This design was run with modified .lib files in place of the original ASAP7 PDK's. Gate delays, capacitances and power were changed (see the excerpt below), so these are not the results of the original ASAP7. The PDK's .lef, .gds and wire RC files are unchanged.

### src/rtl/ppu_pkg.sv
// Shared definitions for the pixel pattern unit: pattern modes, default
// geometry and the small helpers used by the pattern generator.
package ppu_pkg;

    localparam int NREGS_DEF   = 10;
    localparam int H_TOTAL_DEF = 800;
    localparam int V_TOTAL_DEF = 525;
    localparam int CRD_W       = 16;

    typedef enum logic [2:0] {
        MODE_SOLID   = 3'd0,
        MODE_HBARS   = 3'd1,
        MODE_VBARS   = 3'd2,
        MODE_CHECKER = 3'd3,
        MODE_XOR     = 3'd4,
        MODE_PLASMA  = 3'd5,
        MODE_GRID    = 3'd6,
        MODE_DIAG    = 3'd7
    } mode_e;

    // Saturate a bar index so the last register covers the remainder of the screen.
    function automatic logic [CRD_W-1:0] clamp_idx(input logic [CRD_W-1:0] v,
                                                   input logic [CRD_W-1:0] lim);
        return (v > lim) ? lim : v;
    endfunction

endpackage

### src/rtl/ppu_pattern_gen.sv
// Combinational pattern generator: maps mode, pixel coordinates, frame
// number and the pattern registers onto one RRGGBBxx pixel byte.
module ppu_pattern_gen
    import ppu_pkg::*;
#(
    parameter int NREGS = NREGS_DEF
) (
    input  mode_e                  mode,
    input  logic [CRD_W-1:0]       x,
    input  logic [CRD_W-1:0]       y,
    input  logic [7:0]             frame,
    input  logic [NREGS-1:0][7:0]  regs,
    output logic [7:0]             pixel
);

    localparam int IW = (NREGS > 1) ? $clog2(NREGS) : 1;
    localparam logic [CRD_W-1:0] IDX_LAST = CRD_W'(NREGS - 1);

    logic [CRD_W-1:0] hbar_s;
    logic [CRD_W-1:0] vbar_s;
    logic [CRD_W-1:0] diff_s;
    logic [7:0]       sum_s;
    logic [IW-1:0]    hidx_s;
    logic [IW-1:0]    vidx_s;

    assign hbar_s = clamp_idx(x >> 6, IDX_LAST);
    assign vbar_s = clamp_idx(y >> 5, IDX_LAST);
    assign hidx_s = hbar_s[IW-1:0];
    assign vidx_s = vbar_s[IW-1:0];
    assign diff_s = x - y;
    assign sum_s  = x[7:0] + y[7:0] + frame;

    // Select the pixel byte for the requested pattern.
    always_comb begin
        pixel = 8'h00;
        case (mode)
            MODE_SOLID:   pixel = regs[0];
            MODE_HBARS:   pixel = regs[hidx_s];
            MODE_VBARS:   pixel = regs[vidx_s];
            MODE_CHECKER: pixel = (x[5] ^ y[5]) ? regs[1] : regs[2];
            MODE_XOR:     pixel = x[7:0] ^ y[7:0] ^ regs[3];
            MODE_PLASMA:  pixel = sum_s ^ regs[4];
            MODE_GRID:    pixel = regs[5] & {x[8:6], y[8:6], 2'b00};
            MODE_DIAG:    pixel = (diff_s[3:0] == 4'd0) ? regs[6] : regs[7];
            default:      pixel = 8'h00;
        endcase
    end

endmodule

### src/rtl/ppu.sv
// Pixel pattern unit: loads pattern registers during the sync phase and
// streams one pixel byte per accepted handshake during the run phase.
module ppu
    import ppu_pkg::*;
#(
    parameter int NREGS   = NREGS_DEF,
    parameter int H_TOTAL = H_TOTAL_DEF,
    parameter int V_TOTAL = V_TOTAL_DEF
) (
    input  logic       clk,
    input  logic       rst,
    input  logic       sync,
    input  logic [2:0] mode,
    input  logic [7:0] data_i,
    input  logic       stb_i,
    output logic       ack_i,
    output logic [7:0] data_o,
    output logic       stb_o,
    input  logic       ack_o
);

    localparam int IW = (NREGS > 1) ? $clog2(NREGS) : 1;
    localparam logic [IW-1:0]    WPTR_LAST = IW'(NREGS - 1);
    localparam logic [CRD_W-1:0] X_LAST    = CRD_W'(H_TOTAL - 1);
    localparam logic [CRD_W-1:0] Y_LAST    = CRD_W'(V_TOTAL - 1);

    logic [NREGS-1:0][7:0] regs_r;
    logic [IW-1:0]         wptr_r;
    logic [CRD_W-1:0]      x_r;
    logic [CRD_W-1:0]      y_r;
    logic [7:0]            frame_r;
    logic [7:0]            data_o_r;
    logic                  stb_o_r;

    logic [CRD_W-1:0]      nx_s;
    logic [CRD_W-1:0]      ny_s;
    logic [7:0]            nf_s;
    logic [CRD_W-1:0]      gx_s;
    logic [CRD_W-1:0]      gy_s;
    logic [7:0]            gf_s;
    logic [7:0]            pixel_s;
    logic                  accept_s;

    assign ack_i    = rst & sync & stb_i;
    assign accept_s = stb_o_r & ack_o;
    assign data_o   = data_o_r;
    assign stb_o    = stb_o_r;

    // Raster position that follows the pixel currently on data_o.
    always_comb begin
        nx_s = x_r + 16'd1;
        ny_s = y_r;
        nf_s = frame_r;
        if (x_r == X_LAST) begin
            nx_s = '0;
            if (y_r == Y_LAST) begin
                ny_s = '0;
                nf_s = frame_r + 8'd1;
            end else begin
                ny_s = y_r + 16'd1;
            end
        end else begin
            nx_s = x_r + 16'd1;
        end
    end

    // The first run cycle renders the current (origin) position; afterwards
    // each acceptance renders the following position.
    assign gx_s = stb_o_r ? nx_s : x_r;
    assign gy_s = stb_o_r ? ny_s : y_r;
    assign gf_s = stb_o_r ? nf_s : frame_r;

    ppu_pattern_gen #(
        .NREGS (NREGS)
    ) u_pattern_gen (
        .mode  (mode_e'(mode)),
        .x     (gx_s),
        .y     (gy_s),
        .frame (gf_s),
        .regs  (regs_r),
        .pixel (pixel_s)
    );

    // Pattern register file and its write pointer.
    always_ff @(posedge clk or negedge rst) begin
        if (!rst) begin
            regs_r <= '0;
            wptr_r <= '0;
        end else if (sync) begin
            if (stb_i) begin
                regs_r[wptr_r] <= data_i;
                wptr_r         <= (wptr_r == WPTR_LAST) ? '0 : wptr_r + 1'b1;
            end
        end else begin
            wptr_r <= '0;
        end
    end

    // Raster counters, advanced only by accepted pixels.
    always_ff @(posedge clk or negedge rst) begin
        if (!rst) begin
            x_r     <= '0;
            y_r     <= '0;
            frame_r <= 8'd0;
        end else if (sync) begin
            x_r     <= '0;
            y_r     <= '0;
            frame_r <= 8'd0;
        end else if (accept_s) begin
            x_r     <= nx_s;
            y_r     <= ny_s;
            frame_r <= nf_s;
        end
    end

    // Output pixel register and its strobe.
    always_ff @(posedge clk or negedge rst) begin
        if (!rst) begin
            data_o_r <= 8'd0;
            stb_o_r  <= 1'b0;
        end else if (sync) begin
            data_o_r <= 8'd0;
            stb_o_r  <= 1'b0;
        end else begin
            stb_o_r <= 1'b1;
            if (!stb_o_r || ack_o) begin
                data_o_r <= pixel_s;
            end
        end
    end

endmodule

### config.mk
export PLATFORM = asap7
export DESIGN_NAME = ppu
export DESIGN_NICKNAME = d
export VERILOG_FILES = /design/src/rtl/ppu_pkg.sv /design/src/rtl/ppu_pattern_gen.sv /design/src/rtl/ppu.sv
export SDC_FILE = /design/constraint.sdc
export NUM_CORES = 1
export LEC_CHECK = 0
export BUFFER_PORTS_ARGS = -buffer_cell BUFx4_ASAP7_75t_R
export CAP_MARGIN = 15
export CORE_MARGIN = 3
export CORE_UTILIZATION = 37
export CORNER = WC
export CTS_BUF_LIST = BUFx4_ASAP7_75t_R BUFx8_ASAP7_75t_R
export CTS_CLUSTER_SIZE = 8
export DETAILED_ROUTE_END_ITERATION = 8
export PLACE_DENSITY = 0.58
export SLEW_MARGIN = 30
export SYNTH_ARGS = -nofsm -noshare
export SYNTH_HDL_FRONTEND = slang
export SYNTH_SLANG_ARGS = --single-unit
export WC_NLDM_LIB_FILES = /design/modified/asap7sc7p5t_AO_RVT_SS_nldm_211120.lib /design/modified/asap7sc7p5t_INVBUF_RVT_SS_nldm_220122.lib /design/modified/asap7sc7p5t_OA_RVT_SS_nldm_211120.lib /design/modified/asap7sc7p5t_SIMPLE_RVT_SS_nldm_211120.lib /design/modified/asap7sc7p5t_SEQ_RVT_SS_nldm_220123.lib
### constraint.sdc
# times in ps, capacitances in fF
create_clock -name clk -period 3760 [get_ports clk]
set_input_delay 376 -clock clk [delete_from_list [all_inputs] [get_ports clk]]
set_output_delay 376 -clock clk [all_outputs]
set_load 3 [all_outputs]
### asap7_excerpts/config.mk
# Excerpt of asap7/config.mk
# A value set with ?= is a default, which the design's own settings replace.
export DONT_USE_CELLS          = *x1p*_ASAP7* *xp*_ASAP7*
export DONT_USE_CELLS          += SDF* ICG*
export IO_PLACER_H             ?= M4
export IO_PLACER_V             ?= M5
export PLACE_DENSITY ?= 0.60
export MIN_ROUTING_LAYER       ?= M2
export MIN_CLK_ROUTING_LAYER   ?= M4
export MAX_ROUTING_LAYER       ?= M7
### asap7_excerpts/tech.lef
# Excerpt of asap7/lef/asap7_tech_1x_201209.lef
LAYER M2
  TYPE ROUTING ;
  DIRECTION HORIZONTAL ;
  WIDTH 0.018 ;
  PITCH 0.045 0.036 ;
END M2
LAYER M3
  TYPE ROUTING ;
  DIRECTION VERTICAL ;
  PITCH 0.036 ;
  WIDTH 0.018 ;
END M3
LAYER M4
  TYPE ROUTING ;
  DIRECTION HORIZONTAL ;
  PITCH 0.048 ;
  WIDTH 0.024 ;
END M4
LAYER M5
  TYPE ROUTING ;
  DIRECTION VERTICAL ;
  PITCH 0.048 ;
  WIDTH 0.024 ;
END M5
LAYER M6
  TYPE ROUTING ;
  DIRECTION HORIZONTAL ;
  PITCH 0.064 ;
  WIDTH 0.032 ;
END M6
LAYER M7
  TYPE ROUTING ;
  DIRECTION VERTICAL ;
  PITCH 0.064 ;
  WIDTH 0.032 ;
  TYPE ROUTING ;
  DIRECTION VERTICAL ;
END M7
# Excerpt of asap7/lef/asap7sc7p5t_28_R_1x_220121a.lef
SITE asap7sc7p5t
  CLASS CORE ;
  SIZE 0.054 BY 0.270 ;
END asap7sc7p5t
### asap7_excerpts/setRC.tcl
# Excerpt of asap7/setRC.tcl
# kohm/um and fF/um, for estimates until the routed wires are extracted.
set_layer_rc -layer M2 -resistance 4.62311E-02 -capacitance 1.84542E-01
set_layer_rc -layer M3 -resistance 3.63251E-02 -capacitance 1.53955E-01
set_layer_rc -layer M4 -resistance 2.03083E-02 -capacitance 1.89434E-01
set_layer_rc -layer M5 -resistance 1.93005E-02 -capacitance 1.71593E-01
set_layer_rc -layer M6 -resistance 1.18619E-02 -capacitance 1.76146E-01
set_layer_rc -layer M7 -resistance 1.25311E-02 -capacitance 1.47030E-01
set_wire_rc -signal -resistance 3.23151E-02 -capacitance 1.73323E-01
set_wire_rc -clock -resistance 5.13971E-02 -capacitance 1.44549E-01
### asap7_excerpts/modified/cells.lib
/* Modified .lib (not the original ASAP7 values) */
/* Excerpt of the modified library that the flow read. It holds, for a selection of cell families,
   the type with the most total area after synthesis (run 1). It also covers part of the worst setup
   path after synthesis (run 1). Some of that path's arcs have their delay table, with only the
   index points near the path's slews and loads. Of an arc's conditions, only those that set its
   delay on the path are kept. The other tables are samples, cut to their first index points. All
   files have the units and conditions of the first. Other cells, attributes and tables are omitted.
   */
/* /design/modified/asap7sc7p5t_AO_RVT_SS_nldm_211120.lib (modified) */
library (asap7sc7p5t_AO_RVT_SS_nldm_211120) {
  delay_model : table_lookup;
  capacitive_load_unit (1,ff);
  leakage_power_unit : "1pW";
  time_unit : "1ps";
  voltage_unit : "1V";
  input_threshold_pct_fall : 50;
  input_threshold_pct_rise : 50;
  nom_voltage : 0.63;
  output_threshold_pct_fall : 50;
  output_threshold_pct_rise : 50;
  slew_lower_threshold_pct_fall : 10;
  slew_lower_threshold_pct_rise : 10;
  slew_upper_threshold_pct_fall : 90;
  slew_upper_threshold_pct_rise : 90;
  lu_table_template (delay_template_7x7_x1) {
    variable_1 : input_net_transition;
    variable_2 : total_output_net_capacitance;
  }
  power_lut_template (power_template_7x7_x1) {
    variable_1 : input_transition_time;
    variable_2 : total_output_net_capacitance;
  }
  cell (AO21x1_ASAP7_75t_R) {
    area : 0.08748;
    leakage_power () {
      value : 3079.45;
    }
    pin (Y) {
      direction : output;
      function : "(A1 * A2) + (B)";
      internal_power () {
        related_pin : "B";
        when : "(!A1 * !A2)";
        rise_power (power_template_7x7_x1) {
          index_1 ("5, 10");
          index_2 ("0.72, 1.44, 2.88");
          values ( \
            "0.078439, 0.0810122, 0.0829787", \
            "0.0761669, 0.0788396, 0.080992" \
          );
        }
      }
    }
    pin (A1) {
      direction : input;
      capacitance : 0.648278;
    }
    pin (A2) {
      direction : input;
      capacitance : 0.665598;
    }
    pin (B) {
      direction : input;
      capacitance : 0.666718;
    }
  }
  cell (AOI211x1_ASAP7_75t_R) {
    area : 0.17496;
    pin (Y) {
      direction : output;
      function : "(!A1 * !B * !C) + (!A2 * !B * !C)";
      timing () {
        related_pin : "B";
        timing_sense : negative_unate;
        timing_type : combinational;
        when : "(!A1 * A2 * !C)";
        cell_rise (delay_template_7x7_x1) {
          index_1 ("40, 80, 160");
          index_2 ("0.72, 1.44");
          values ( \
            "28.646, 36.6973", \
            "34.1809, 43.9578", \
            "41.2152, 53.5014" \
          );
        }
      }
    }
    pin (A1) {
      direction : input;
      capacitance : 0.958521;
    }
    pin (A2) {
      direction : input;
      capacitance : 1.06201;
    }
    pin (B) {
      direction : input;
      capacitance : 1.03335;
    }
    pin (C) {
      direction : input;
      capacitance : 1.13956;
    }
  }
}
/* /design/modified/asap7sc7p5t_INVBUF_RVT_SS_nldm_220122.lib (modified) */
library (asap7sc7p5t_INVBUF_RVT_SS_nldm_211120) {
  lu_table_template (delay_template_7x7_x1) {
    variable_1 : input_net_transition;
    variable_2 : total_output_net_capacitance;
  }
  cell (BUFx2_ASAP7_75t_R) {
    area : 0.0729;
    leakage_power () {
      value : 2470.53;
    }
    pin (Y) {
      direction : output;
      function : "A";
    }
    pin (A) {
      direction : input;
      capacitance : 0.511565;
    }
  }
  cell (BUFx6f_ASAP7_75t_R) {
    area : 0.1458;
    pin (Y) {
      direction : output;
      function : "A";
      timing () {
        related_pin : "A";
        timing_sense : positive_unate;
        timing_type : combinational;
        cell_fall (delay_template_7x7_x1) {
          index_1 ("20, 40, 80");
          index_2 ("2.88, 5.76");
          values ( \
            "37.1626, 41.5283", \
            "46.0386, 50.4341", \
            "59.1087, 63.8347" \
          );
        }
      }
    }
    pin (A) {
      direction : input;
      capacitance : 1.13043;
    }
  }
  cell (INVx1_ASAP7_75t_R) {
    area : 0.04374;
    leakage_power () {
      value : 841.518;
    }
    pin (Y) {
      direction : output;
      function : "!A";
      timing () {
        related_pin : "A";
        timing_sense : negative_unate;
        timing_type : combinational;
        cell_rise (delay_template_7x7_x1) {
          index_1 ("80, 160");
          index_2 ("0.72, 1.44");
          values ( \
            "31.8086, 42.8418", \
            "41.6621, 56.9546" \
          );
        }
      }
    }
    pin (A) {
      direction : input;
      capacitance : 0.775546;
    }
  }
}
/* /design/modified/asap7sc7p5t_OA_RVT_SS_nldm_211120.lib (modified) */
library (asap7sc7p5t_OA_RVT_SS_nldm_211120) {
  lu_table_template (delay_template_7x7_x1) {
    variable_1 : input_net_transition;
    variable_2 : total_output_net_capacitance;
  }
  cell (OA211x2_ASAP7_75t_R) {
    area : 0.11664;
    pin (Y) {
      direction : output;
      function : "(A1 * B * C) + (A2 * B * C)";
      timing () {
        related_pin : "A2";
        timing_sense : positive_unate;
        timing_type : combinational;
        cell_fall (delay_template_7x7_x1) {
          index_1 ("20, 40");
          index_2 ("1.44, 2.88");
          values ( \
            "59.7962, 66.7516", \
            "66.4047, 73.3595" \
          );
        }
      }
    }
    pin (A1) {
      direction : input;
      capacitance : 0.615424;
    }
    pin (A2) {
      direction : input;
      capacitance : 0.654708;
    }
    pin (B) {
      direction : input;
      capacitance : 0.496321;
    }
    pin (C) {
      direction : input;
      capacitance : 0.510212;
    }
  }
  cell (OA21x2_ASAP7_75t_R) {
    area : 0.10206;
    leakage_power () {
      value : 2520.64;
    }
    pin (Y) {
      direction : output;
      function : "(A1 * B) + (A2 * B)";
    }
    pin (A1) {
      direction : input;
      capacitance : 0.697687;
    }
    pin (A2) {
      direction : input;
      capacitance : 0.738377;
    }
    pin (B) {
      direction : input;
      capacitance : 0.722987;
    }
  }
}
/* /design/modified/asap7sc7p5t_SIMPLE_RVT_SS_nldm_211120.lib (modified) */
library (asap7sc7p5t_SIMPLE_RVT_SS_nldm_211120) {
  lu_table_template (delay_template_7x7_x1) {
    variable_1 : input_net_transition;
    variable_2 : total_output_net_capacitance;
  }
  power_lut_template (power_template_7x7_x1) {
    variable_1 : input_transition_time;
    variable_2 : total_output_net_capacitance;
  }
  cell (AND2x2_ASAP7_75t_R) {
    area : 0.08748;
    leakage_power () {
      value : 2732.74;
    }
    pin (Y) {
      direction : output;
      function : "(A * B)";
      timing () {
        related_pin : "A";
        timing_sense : positive_unate;
        timing_type : combinational;
        cell_rise (delay_template_7x7_x1) {
          index_1 ("5, 10, 20");
          index_2 ("1.44, 2.88");
          values ( \
            "24.9318, 29.9309", \
            "26.1882, 31.1848", \
            "28.4962, 33.4773" \
          );
        }
      }
    }
    pin (A) {
      direction : input;
      capacitance : 0.622019;
    }
    pin (B) {
      direction : input;
      capacitance : 0.681639;
    }
  }
  cell (FAx1_ASAP7_75t_R) {
    area : 0.20412;
    leakage_power () {
      value : 4885.92;
    }
    pin (CON) {
      direction : output;
      function : "(!A * !B) + (!A * !CI) + (!B * !CI)";
    }
    pin (SN) {
      direction : output;
      function : "(A * B * !CI) + (A * !B * CI) + (!A * B * CI) + (!A * !B * !CI)";
    }
    pin (A) {
      direction : input;
      capacitance : 1.68142;
    }
    pin (B) {
      direction : input;
      capacitance : 1.83977;
    }
    pin (CI) {
      direction : input;
      capacitance : 1.3961;
    }
  }
  cell (MAJx2_ASAP7_75t_R) {
    area : 0.13122;
    pin (Y) {
      direction : output;
      function : "(A * B) + (A * C) + (B * C)";
      timing () {
        related_pin : "B";
        timing_sense : positive_unate;
        timing_type : combinational;
        when : "(!A * C)";
        cell_rise (delay_template_7x7_x1) {
          index_1 ("40, 80");
          index_2 ("1.44, 2.88");
          values ( \
            "46.5343, 52.3954", \
            "57.6061, 63.5712" \
          );
        }
      }
    }
    pin (A) {
      direction : input;
      capacitance : 0.55588;
    }
    pin (B) {
      direction : input;
      capacitance : 1.04623;
    }
    pin (C) {
      direction : input;
      capacitance : 0.882621;
    }
  }
  cell (NAND2x1_ASAP7_75t_R) {
    area : 0.08748;
    leakage_power () {
      value : 1030.1;
    }
    pin (Y) {
      direction : output;
      function : "(!A) + (!B)";
      timing () {
        related_pin : "A";
        timing_sense : negative_unate;
        timing_type : combinational;
        cell_rise (delay_template_7x7_x1) {
          index_1 ("5, 10");
          index_2 ("0.72, 1.44, 2.88");
          values ( \
            "14.1904, 18.69, 27.4996", \
            "15.7491, 20.2874, 29.1335" \
          );
        }
      }
    }
    pin (A) {
      direction : input;
      capacitance : 1.26711;
    }
    pin (B) {
      direction : input;
      capacitance : 1.26649;
    }
  }
  cell (NOR2x1_ASAP7_75t_R) {
    area : 0.08748;
    leakage_power () {
      value : 1244.33;
    }
    pin (Y) {
      direction : output;
      function : "(!A * !B)";
      timing () {
        related_pin : "A";
        timing_sense : negative_unate;
        timing_type : combinational;
        cell_rise (delay_template_7x7_x1) {
          index_1 ("5, 10, 20");
          index_2 ("0.72, 1.44");
          values ( \
            "13.3869, 17.851", \
            "14.9537, 19.4509", \
            "17.6661, 22.1969" \
          );
        }
      }
    }
    pin (A) {
      direction : input;
      capacitance : 1.10004;
    }
    pin (B) {
      direction : input;
      capacitance : 1.11812;
    }
  }
  cell (OR3x1_ASAP7_75t_R) {
    area : 0.08748;
    leakage_power () {
      value : 1285.86;
    }
    pin (Y) {
      direction : output;
      function : "(A) + (B) + (C)";
      timing () {
        related_pin : "C";
        timing_sense : positive_unate;
        timing_type : combinational;
        cell_fall (delay_template_7x7_x1) {
          index_1 ("20, 40");
          index_2 ("0.72, 1.44");
          values ( \
            "56.4736, 63.2092", \
            "60.953, 67.6806" \
          );
        }
      }
    }
    pin (A) {
      direction : input;
      capacitance : 0.543687;
    }
    pin (B) {
      direction : input;
      capacitance : 0.505794;
    }
    pin (C) {
      direction : input;
      capacitance : 0.50631;
    }
  }
  cell (TIEHIx1_ASAP7_75t_R) {
    area : 0.04374;
    leakage_power () {
      value : 1.43322;
    }
    pin (H) {
      direction : output;
      function : "1";
    }
  }
  cell (XNOR2x2_ASAP7_75t_R) {
    area : 0.16038;
    leakage_power () {
      value : 6461.52;
    }
    pin (Y) {
      direction : output;
      function : "(A * B) + (!A * !B)";
      timing () {
        related_pin : "A";
        timing_sense : negative_unate;
        timing_type : combinational;
        when : "!B";
        cell_rise (delay_template_7x7_x1) {
          index_1 ("20, 40");
          index_2 ("1.44, 2.88");
          values ( \
            "66.7828, 74.1836", \
            "73.199, 80.5956" \
          );
        }
      }
      internal_power () {
        related_pin : "B";
        when : "!A";
        rise_power (power_template_7x7_x1) {
          index_1 ("5, 10, 20");
          index_2 ("1.44, 2.88, 5.76");
          values ( \
            "0.277066, 0.281019, 0.284845", \
            "0.27453, 0.2784, 0.282241", \
            "0.272029, 0.275922, 0.279782" \
          );
        }
      }
    }
    pin (A) {
      direction : input;
      capacitance : 1.3172;
    }
    pin (B) {
      direction : input;
      capacitance : 1.25383;
    }
  }
}
/* /design/modified/asap7sc7p5t_SEQ_RVT_SS_nldm_220123.lib (modified) */
library (asap7sc7p5t_SEQ_RVT_SS_nldm_220123) {
  lu_table_template (delay_template_7x7) {
    variable_1 : input_net_transition;
    variable_2 : total_output_net_capacitance;
  }
  power_lut_template (passive_power_template_7x1) {
    variable_1 : input_transition_time;
  }
  cell (DFFASRHQNx1_ASAP7_75t_R) {
    area : 0.37908;
    leakage_power () {
      value : 3724.08;
    }
    pin (QN) {
      direction : output;
      function : "IQN";
      timing () {
        related_pin : "CLK";
        timing_sense : non_unate;
        timing_type : rising_edge;
        cell_fall (delay_template_7x7) {
          index_1 ("5, 10, 20");
          index_2 ("0.72, 1.44");
          values ( \
            "79.5418, 88.8014", \
            "81.3556, 90.6361", \
            "85.0202, 94.2774" \
          );
        }
      }
    }
    pin (CLK) {
      direction : input;
      capacitance : 0.629274;
      internal_power () {
        when : "(!D * !RESETN * !SETN * !QN)";
        rise_power (passive_power_template_7x1) {
          index_1 ("5, 10, 20");
          values ( \
            "0.227127, 0.225445, 0.22278" \
          );
        }
      }
    }
    pin (D) {
      direction : input;
      capacitance : 0.765326;
    }
    pin (RESETN) {
      direction : input;
      capacitance : 1.02084;
    }
    pin (SETN) {
      direction : input;
      capacitance : 1.48829;
    }
    ff (IQN,IQNN) {
      clear : "!SETN";
      clocked_on : "CLK";
      next_state : "!D";
      preset : "!RESETN";
    }
  }
}
The following results are with the modified .lib, not the original.
# The excerpt's cells in the synthesized netlist (run 1)
# synth_cells_by_type
cell_type	count	area_um2
DFFASRHQNx1	133	50.418
AO21x1	152	13.297
XNOR2x2	50	8.019
NOR2x1	82	7.173
BUFx2	97	7.071
AND2x2	80	6.998
OR3x1	72	6.299
NAND2x1	58	5.074
OA21x2	49	5.001
OA211x2	31	3.616
INVx1	76	3.324
AOI211x1	15	2.624
FAx1	8	1.633
MAJx2	5	0.656
BUFx6f	4	0.583
TIEHIx1	1	0.044
types not in the excerpt (33)	300	36.610
all cells	1213	158.441

# Worst setup path after synthesis (run 1), arc by arc
# No wires, ideal clock.
# synth_path_start
path_type	register to register
launch_clock_arrival_ps	0.0
# synth_arcs
cell_type	pins	edge_in_out	input_transition_ps	load_cap_fF	arc_delay_ps
DFFASRHQNx1	CLK->QN	rise->fall	0.0	1.13	83.0
BUFx6f	A->Y	fall->fall	40.2	4.91	49.2
OR5x1	C->Y	fall->fall	21.0	0.59	84.2
BUFx3	A->Y	fall->fall	30.7	5.37	54.3
OR5x1	C->Y	fall->fall	32.7	2.53	107.1
BUFx6f	A->Y	fall->fall	55.3	5.74	55.5
OR2x2	B->Y	fall->fall	23.8	1.81	50.4
BUFx2	A->Y	fall->fall	24.2	5.82	60.8
OR4x1	C->Y	fall->fall	46.2	1.01	80.2
OR3x1	C->Y	fall->fall	32.4	1.30	64.7
XOR2x2	B->Y	fall->fall	31.0	1.40	65.4
FAx1	CI->CON	fall->rise	27.7	4.21	79.6
FAx1	CON->SN	rise->fall	148.4	3.14	72.3
INVx1	A->Y	fall->rise	103.1	1.04	40.1
MAJx2	B->Y	rise->rise	49.8	1.65	50.1
AOI221x1	B2->Y	rise->fall	24.5	1.03	28.0
AOI211x1	B->Y	fall->rise	75.8	1.32	41.5
XNOR2x2	A->Y	rise->fall	60.6	1.32	93.3
XNOR2x2	A->Y	fall->rise	27.4	1.32	68.5
XNOR2x2	A->Y	rise->fall	26.8	0.65	77.6
OA211x2	A2->Y	fall->fall	21.2	1.59	60.9
OAI21x1	B->Y	fall->rise	28.8	0.51	15.9
OR4x1	D->Y	rise->rise	31.9	0.57	35.7
AO221x1	B2->Y	rise->rise	17.6	0.77	39.4
# synth_capture
arrival_time_ps	1457.7
required_ps	3723.0
setup_slack_ps	2265.3

The following results are with the modified .lib, not the original.
==> impl_metrics.py, run 1 <==
metrics = {
    "clock_network": {
        "clk_pin_slew_ps": 42,
        "h-tree-depth": 4,
        "postCtsHoldBufs": 0,
        "cts_made_buffers": 17,
        "cts.sink_count": 133,
        "ctsResizeCount": 0,
        "clock_latency_ps": 171,
        "cts_tree": "done",
        "cts_setup_buffers": 0,
        "cts_buffer_depth": 2,
        "cts_root_buf": "BUFx4",
    },
    "die": {
        "chipHeight_um": 26.7,
        "start_util_pct": 37.9,
        "die_w_um": 26.7,
        "fp.coreArea_um2": 418,
        "std_cell_rows": 75,
        "die-area_um2": 713,
        "num_io_pins": 26,
    },
    "placed_design": {
        "numPortBuffers": 25,
        "hpwlAfterDp_mm": 3.18,
        "gp_congestion": 0.616,
        "dpl.cell_count": 1450,
    },
    "power_and_ir_drop": {
        "power_leakage_nw": 2590,
        "ir_drop_uv": 304,
        "power_density_nw_per_um2": 607,
    },
    "timing": {
        "max_freq_mhz": 616,
        "setup_tns_ps": 0,
        "finalCritPeriodShare_pct": 43.2,
        "final-setup-viol-count": 0,
        "hold_viol": 0,
        "slew_violations": 0,
        "timing.slew.headroom_pct": 31.2,
        "tightestPinTransition_ps": 220,
        "rsz0062_at_grt": "false",
        "skew_ps": 11.6,
        "period_needed_ps": 1623,
    },
    "grt": {
        "track_usage_pct": 7.07,
        "grt_pass1_wl_mm": 6.25,
        "grt_start_max_net_pins": 40,
        "grt_overflow": 0,
        "grt_pass1_vias": 10280,
    },
    "worst_setup_path": {
        "regToRegSetupSlack_ps": 2137,
        "reg2reg_from": "x_r[2]",
        "startpoint_type": "flip-flop",
        "critPathBufInv": 1,
        "crit_type": "reg2reg",
        "crit_start": "x_r[2]",
        "end_kind": "flip-flop",
        "cp.depth": 20,
        "worst_path_dominant_cell_family": "simple AND/OR/NAND/NOR gates",
        "crit_top_cell": "XNOR2x2",
        "slowest_stage": "OR5x1",
        "reg2reg_depth": 20,
        "max_stage_delay_ps": 170,
        "worstPathArrival_ps": 1782,
        "path_cells": "OR5x1 -> OR5x1 -> NOR2x1 -> NAND2x1 -> OR3x1 -> OR2x2 -> XNOR2x2 -> FAx1 -> FAx1 -> INVx1 -> MAJx2 -> AOI221x1 -> AOI211x1 -> XNOR2x2 -> XNOR2x2 -> XNOR2x2 -> OA211x2 -> OAI21x1 -> OR4x1 -> AO221x1",
        "crit_path_end": "data_o[7]",
        "required_ps": 3919,
        "critPathMaxFanout": 13,
        "reg2reg_to": "data_o[7]",
    },
    "layout": {
        "instances_no_fill": 1486,
        "antenna_cells": 0,
        "layout.nets": 1347,
        "syn_to_final_growth_pct": 8.54,
        "layout-drive-gt1-share_pct": 29.8,
    },
    "detailed_routing": {
        "avgRoutedWirePerCell_um": 2.86,
        "totalWireLength_mm": 4.25,
        "drtAntennaViolNets": 0,
        "drc": 0,
        "drtPass1Iterations": 4,
        "drt_iter0_drc": 316,
        "vias": 12126,
        "vias_per_cell": 8.16,
    },
    "job": {
        "drv_cap": 0,
    },
    "synth": {
        "synthMostInstantiatedCell": "AO21x1",
        "synth_flop_cell": "DFFASRHQNx1",
        "synth_top_area_cell": "DFFASRHQNx1",
        "ys_ff_latch": 133,
        "yosys_warnings": 1,
        "ys_types": 49,
        "synth_area_leaders": "DFFASRHQNx1 32%, AO21x1 8.4%, XNOR2x2 5.1%",
        "synth_top_area_share_pct": 31.8,
        "async_flop_share_pct": 100,
        "yosysSeqAreaShare_pct": 31.8,
        "synth_common_cells": "152 x AO21x1, 133 x DFFASRHQNx1, 97 x BUFx2, 82 x NOR2x1, 80 x AND2x2",
        "syn_inst": 1213,
        "syn_area_um2": 158,
        "synth_area_per_cell_um2": 0.131,
    },
    "run_status": {
        "outcome": "finished, final reports clean",
    },
    "worst_hold_path": {
        "worstHoldPathType": "reg2reg",
    },
}
-- per-layer routing --
layer  part of all wire [%]  track usage (%)  routed length [µm]  vias up
M7                        0                0                   0        -
M6                        0                0                   0        0
M5                      1.8             1.15                  78        0
M4                      9.3             1.73                 396       59
M3                       50             14.5                2110      802
M2                       39             16.8                1660     6931
M1                        -                -                   -     4334
-- power breakdown --
group | internal (W) | leakage (nW) | switching, W
combinational | 0.0000132 | 2190 | 0.0000130
clock | 0.0000169 | 99.2 | 0.0000186
sequential | 0.0000329 | 300 | 0.00000722
total | 0.0000629 | 2590 | 0.0000388
-- cell families (layout without fill, tap and decap cells) --
family          count (synthesis)  in the layout  share of synthesized area (%)
compound gates                354            354                           25.4
xor+xnor                       70             70                           7.09
fa+ha+maj                      13             13                           1.44
buf+inv                       187            178                           7.50
flops                         133            133                           31.8
other cells                     1            133                         0.0276
simple gates                  455            455                           26.7
-- sequential cells by signal, summed over array words and instances, names as in the netlist --
register / count
regs_r: 80
x_r: 16
y_r: 16
data_o: 8
frame_r: 8
wptr_r: 4
stb_o: 1
-- how the worst min path moves through the flow --
stage	startpoint	end	slack, ps	cells past startpoint
CTS	y_r[15]	y_r[15]	111	1
detailed placement	y_r[15]	y_r[15]	111	1
floorplan	y_r[15]	y_r[15]	106	1
global route	y_r[15]	y_r[15]	116	1
finish	y_r[15]	y_r[15]	111	1
global placement	y_r[15]	y_r[15]	111	1
-- area by class of cell --
type	count	area (µm²)
well taps	150	4.37
clock buffers	18	3.00
repair buffers	69	7.58
inverters	77	3.38
clock inverters	14	1.30
multi-input cells	892	96.1
flip-flops and latches	133	50.4
tie cells	133	5.82
fillers	2120	246
-- through the flow --
stage / utilization (%) / setup WS, ps / cell area, µm² / power (W) / hold WS (ps)
global placement: 39.3 / 2176 / 164 / 0.0000686 / 111
finish: 41.2 / 2137 / 172 / 0.000104 / 111
detailed placement: 39.9 / 2158 / 167 / 0.0000691 / 111
global route: 41.2 / 2086 / 172 / 0.000107 / 116
CTS: 41.0 / 2146 / 171 / 0.000104 / 111
floorplan: - / 2265 / 164 / 0.0000633 / 106
-- worst register-to-register path: stages (launching register included) --
cell and delay [ps]:
DFFASRHQNx1 133, OR5x1 153, OR5x1 172, NOR2x1 109, NAND2x1 42, OR3x1 80
OR2x2 57, XNOR2x2 66, FAx1 124, FAx1 88, INVx1 37, MAJx2 53
AOI221x1 32, AOI211x1 36, XNOR2x2 82, XNOR2x2 85, XNOR2x2 66, OA211x2 50
OAI21x1 22, OR4x1 75, AO221x1 52
-- cell usage in the layout (no fill, tap or decap), types with 8 or more instances in the layout --
master	count
OA21x2	49
AND2x2	80
NAND2x1	58
BUFx4f	8
INVx1	76
BUFx2	18
XOR2x2	19
TIEHIx1	133
AO21x1	152
BUFx6f	11
OAI22x1	13
AOI211x1	15
AND3x1	65
AND4x1	18
BUFx8	16
NOR2x1	82
OR2x2	17
OAI21x1	23
OR5x1	12
OR4x1	27
XNOR2x2	50
NOR3x1	9
BUFx4	26
OA211x2	31
FAx1	8
OR3x1	72
AOI21x1	14
OA22x2	13
DFFASRHQNx1	133
Power figures use the tool's default switching activity.
==> inputs of run 2 (changes only) <==
Settings changed: PLACE_DENSITY 0.58 to 0.6.
Clock period 3760 ps to 1370 ps, I/O delays scaled along.
The following results are with the modified .lib, not the original.
==> impl_metrics.py, run 2 (same netlist as run 1, synthesis figures left out) <==
metrics = {
    "clock_network": {
        "cts.sink_count": 133,
        "h-tree-depth": 4,
        "cts_made_buffers": 17,
        "clock_latency_ps": 170,
        "cts_buffer_depth": 2,
        "cts_root_buf": "BUFx4",
        "clk_pin_slew_ps": 38,
        "cts_tree": "done",
    },
    "detailed_routing": {
        "drtAntennaViolNets": 0,
        "totalWireLength_mm": 4.23,
        "drtPass1Iterations": 4,
        "wl_m3_mm": 2.07,
        "vias": 12222,
        "vias_per_cell": 8.00,
        "drt_iter0_drc": 232,
        "wl_m2_mm": 1.66,
        "wl_m4_um": 416,
        "avgRoutedWirePerCell_um": 2.77,
        "drc": 0,
    },
    "worst_setup_path": {
        "worstPathArrival_ps": 1510,
        "startpoint_type": "flip-flop",
        "end_kind": "flip-flop",
        "max_stage_delay_ps": 139,
        "path_cells": "OR5x1 -> OR5x2 -> NOR2x2 -> NAND2x1 -> OR3x1 -> XOR2x2 -> FAx1 -> INVx1 -> NAND2x1 -> INVx2 -> FAx1 -> INVx1 -> MAJx2 -> AOI221x1 -> AOI211x1 -> XNOR2x2 -> XNOR2x2 -> XNOR2x2 -> OA211x2 -> OAI21x1 -> OR4x1 -> AO221x1",
        "crit_top_cell": "XNOR2x2",
        "critPathMaxFanout": 6,
        "critPathBufInv": 3,
        "worst_path_dominant_cell_family": "simple AND/OR/NAND/NOR gates",
        "slowest_stage": "OR5x2",
        "regToRegSetupSlack_ps": 18,
        "required_ps": 1528,
        "crit_type": "reg2reg",
    },
    "grt": {
        "grt_start_max_net_pins": 42,
        "grt_pass1_wl_mm": 6.19,
        "track_usage_pct": 6.98,
        "grt_overflow": 0,
        "grt_pass1_vias": 10381,
    },
    "power_and_ir_drop": {
        "power_leakage_nw": 2700,
        "ir_drop_uv": 763,
        "power_density_nw_per_um2": 1580,
    },
    "run_status": {
        "outcome": "finished, final reports clean",
    },
    "timing": {
        "hold_viol": 0,
        "timing.slew.headroom_pct": 31.1,
        "tightestPinTransition_ps": 220,
        "slew_violations": 0,
        "final-setup-viol-count": 0,
        "hold_slack_ps": 30.9,
        "rsz0062_at_grt": "true",
        "finalCritPeriodShare_pct": 98.7,
        "period_needed_ps": 1352,
        "max_freq_mhz": 740,
        "skew_ps": 12.0,
    },
    "layout": {
        "antenna_cells": 0,
        "syn_to_final_growth_pct": 10.5,
        "instances_no_fill": 1528,
        "largest_register": "regs_r",
        "final_common_cell": "AO21x1",
        "layout_common_cells": "152 x AO21x1, 133 x DFFASRHQNx1, 133 x TIEHIx1",
        "final_util_pct": 41.9,
        "layout-drive-gt1-share_pct": 32.1,
        "largest_reg_flops": 80,
        "reg.largest.list": "regs_r x80, x_r x16, y_r x16",
        "layout.nets": 1389,
    },
    "die": {
        "chipHeight_um": 26.7,
        "start_util_pct": 37.9,
        "die_w_um": 26.7,
        "num_io_pins": 26,
        "fp.coreArea_um2": 418,
        "std_cell_rows": 75,
        "die-area_um2": 713,
    },
    "placed_design": {
        "numPortBuffers": 25,
        "hpwlAfterDp_mm": 3.21,
        "gp_congestion": 0.633,
        "dpl.cell_count": 1479,
    },
    "worst_hold_path": {
        "worstHoldPathType": "in2reg",
    },
    "job": {
        "drv_cap": 0,
    },
}
[run 2: cell types whose count changed in the layout (fill, tap and decap cells not counted), moves of 2 or more]
| cell | change |
|---|---|
| BUFx4f | +5 |
| INVx2 | +3 |
| INVx3 | +4 |
| INVx6 | -3 |
| BUFx3 | +4 |
| BUFx6f | -3 |
| BUFx2 | +35 |
| INVx4 | -2 |
[run 2: stage by stage]
step	power (W)	setup slack, ps	area [µm²]	setup TNS (ps)
after floorplan	0.000169	-87.7	164	-87.7
after global placement	0.000184	19.5	166	0
after detailed placement	0.000185	-6.89	169	-6.89
after CTS	0.000277	4.00	174	0
after global routing	0.000285	-16.5	175	-16.5
final	0.000277	18.3	175	0
[run 2: path summary, 6_finish.rpt]
check | start | endpoint | cells after the start
setup reg to reg | x_r[2] | data_o[7] | 22
min in group asynchronous | rst | regs_r[72] | 3
hold reg to reg | y_r[14] | y_r[14] | 1
setup / recovery | x_r[2] | data_o[7] | 22
max in group asynchronous | rst | x_r[13] | 5
hold / removal | sync | y_r[8] | 2
[run 2: cell type report]
| cell class | instances | area [µm²] |
|---|---|---|
| tap | 150 | 4.37 |
| timing repair buffer | 111 | 10.8 |
| fill | 2094 | 243 |
| clock buffer | 17 | 2.90 |
| multi-input combinational | 892 | 96.2 |
| clock inverter | 15 | 1.18 |
| inverter | 77 | 3.40 |
| tie | 133 | 5.82 |
| sequential | 133 | 50.4 |
[run 2: power by group]
group	total, W	internal, W	switching (W)
Sequential	0.000109	0.0000903	0.0000189
Combinational	0.0000747	0.0000363	0.0000360
Clock	0.0000923	0.0000446	0.0000477
[run 2: what timing repair did]
item	4_1_cts	5_1_grt
hold endpoints to repair	34	3
setup buffers	4	9
hold buffers	1	1
setup endpoints to repair	1	1
gates resized for setup	0	3
pin swaps	3	15
[run 2: per-layer routing]
layer | share of wire [%] | track usage, %
M2 | 39 | 16.3
M3 | 49 | 14.0
M4 | 9.8 | 2.18
M5 | 1.9 | 1.41
M6 | 0.047 | 0
M7 | 0 | 0
==> inputs of run 3 (changes only) <==
Settings changed: CORE_MARGIN 3 to 0.75, HOLD_SLACK_MARGIN set to 10.0.
The following results are with the modified .lib, not the original.
==> impl_metrics.py, run 3 (same netlist as run 1, synthesis figures left out) <==
metrics = {
    "clock_network": {
        "clock_latency_ps": 170,
        "cts_buffer_depth": 2,
        "clk_pin_slew_ps": 43,
        "cts_made_buffers": 17,
        "cts_root_buf": "BUFx4",
        "cts_tree": "done",
        "cts.sink_count": 133,
        "h-tree-depth": 4,
    },
    "die": {
        "die-area_um2": 493,
        "fp.coreArea_um2": 424,
        "num_io_pins": 26,
        "die_w_um": 22.2,
        "std_cell_rows": 76,
        "chipHeight_um": 22.2,
        "start_util_pct": 37.3,
    },
    "placed_design": {
        "hpwlAfterDp_mm": 3.07,
        "pre_cts_ws_ps": -1.05,
        "gp_congestion": 0.605,
        "numPortBuffers": 25,
        "dpl.cell_count": 1476,
    },
    "timing": {
        "final-setup-viol-count": 0,
        "finalCritPeriodShare_pct": 98.2,
        "hold_viol": 0,
        "max_freq_mhz": 743,
        "slew_violations": 0,
        "period_needed_ps": 1345,
        "tightestPinTransition_ps": 219,
        "rsz0062_at_grt": "true",
        "setup_ws_ps": 24.5,
        "skew_ps": 12.3,
        "timing.slew.headroom_pct": 31.6,
    },
    "grt": {
        "track_usage_pct": 10.3,
        "grt_pass1_wl_mm": 6.18,
        "grt_start_max_net_pins": 46,
        "grt_overflow": 0,
        "grt_pass1_vias": 10464,
    },
    "worst_setup_path": {
        "slowest_stage": "OR5x1",
        "critPathMaxFanout": 5,
        "crit_type": "reg2reg",
        "max_stage_delay_ps": 127,
        "reg2reg_from": "x_r[3]",
        "end_kind": "flip-flop",
        "crit_start": "x_r[3]",
        "required_ps": 1528,
        "startpoint_type": "flip-flop",
        "worstPathArrival_ps": 1504,
        "path_cells": "OR5x1 -> OR5x1 -> NOR2x2 -> NAND2x1 -> OR3x1 -> XOR2x2 -> FAx1 -> INVx1 -> NAND2x1 -> INVx2 -> FAx1 -> INVx1 -> MAJx2 -> AOI221x1 -> AOI211x1 -> XNOR2x2 -> XNOR2x2 -> XNOR2x2 -> OA211x2 -> OAI21x1 -> OR4x1 -> AO221x1",
        "crit_top_cell": "XNOR2x2",
    },
    "power_and_ir_drop": {
        "power_leakage_nw": 2660,
        "ir_drop_uv": 949,
        "power_density_nw_per_um2": 1620,
    },
    "layout": {
        "layout.nets": 1380,
        "reg.largest.list": "regs_r x80, x_r x16, y_r x16",
        "layout-drive-gt1-share_pct": 31.6,
        "largest_reg_flops": 80,
        "syn_to_final_growth_pct": 10.4,
        "layout_common_cells": "152 x AO21x1, 133 x DFFASRHQNx1, 133 x TIEHIx1",
        "instances_no_fill": 1521,
        "fillers": 2129,
        "antenna_cells": 0,
        "final_common_cell": "AO21x1",
        "largest_register": "regs_r",
    },
    "worst_hold_path": {
        "hold_start": "sync",
        "worstHoldPathType": "in2reg",
    },
    "detailed_routing": {
        "drtAntennaViolNets": 0,
        "wl_m3_mm": 2.04,
        "avgRoutedWirePerCell_um": 2.71,
        "drc": 0,
        "drt_iter0_drc": 356,
        "wl_m4_um": 408,
        "vias": 12328,
        "wl_m2_mm": 1.63,
        "highest_layer": "M5",
        "drtPass1Iterations": 4,
        "vias_per_cell": 8.11,
        "totalWireLength_mm": 4.13,
    },
    "run_status": {
        "outcome": "finished, final reports clean",
    },
    "job": {
        "drv_cap": 0,
    },
}
-- run 3: cell count changes in the layout (fill, tap and decap cells not counted), moves of 2 or more --
cell / change
INVx2: -2
CKINVDCx5p33: +3
INVx3: -6
INVx5: +3
BUFx16f: -2
BUFx2: -3
BUFx5: -2
-- run 3: final cells by class --
type | instances | area, µm² | share of cell area, %
flip-flops and latches | 133 | 50.4 | 28.8
well taps | 152 | 4.43 | 2.53
clock inverters | 15 | 2.33 | 1.33
tie cells | 133 | 5.82 | 3.32
repair buffers | 102 | 9.54 | 5.45
clock buffers | 17 | 2.90 | 1.66
inverters | 77 | 3.40 | 1.94
multi-input cells | 892 | 96.2 | 54.9
-- run 3: what timing repair did --
action,in CTS,in global routing
setup buffers,2,7
hold buffers,2,0
pin swaps,2,12
endpoints found under the setup margin,1,1
endpoints found under the hold margin,29,0
-- run 3: path summary, 6_finish.rpt --
path                         endpoint  cells after the start  slack [ps]
hold / removal                 y_r[8]                      2          26
min in group asynchronous  regs_r[57]                      3          58
setup / recovery            data_o[7]                     22          25
setup reg to reg            data_o[7]                     22          25
max in group asynchronous     x_r[14]                      4        1085
hold reg to reg               y_r[14]                      1         111
-- run 3: worst max-delay path, delay by kind of cell (launching register included) --
kind | cells | cell delay, ps
AO/OA/AOI/OAI | 5 | 191
XOR/XNOR | 4 | 310
adder cells (fa/ha/maj) | 3 | 188
buffers and inverters | 3 | 98
flip-flops | 1 | 98
AND/OR/NAND/NOR | 7 | 446
-- run 3: where the power goes --
| part | total [W] | switching (W) | internal, W |
|---|---|---|---|
| Combinational | 0.0000739 | 0.0000358 | 0.0000358 |
| Clock | 0.0000992 | 0.0000534 | 0.0000457 |
| Sequential | 0.000110 | 0.0000191 | 0.0000902 |
-- run 3: stage by stage --
stage / setup TNS (ps) / hold WS (ps) / area (µm²) / power, W / utilization (%)
after global placement: 0 / 110 / 166 / 0.000184 / 39.1
after global routing: -8.46 / 14.0 / 175 / 0.000291 / 41.2
final: 0 / 26.5 / 175 / 0.000283 / 41.2
after CTS: 0 / 17.0 / 174 / 0.000283 / 41.0
after floorplan: -87.7 / 106 / 164 / 0.000169 / -
after detailed placement: -1.05 / 111 / 169 / 0.000185 / 39.7
-- run 3: metal layers --
layer	vias up	global-route usage, %
M1	4399	-
M2	7076	25.2
M3	801	20.7
M4	52	2.79
M5	0	1.35
M6	0	0
M7	-	0
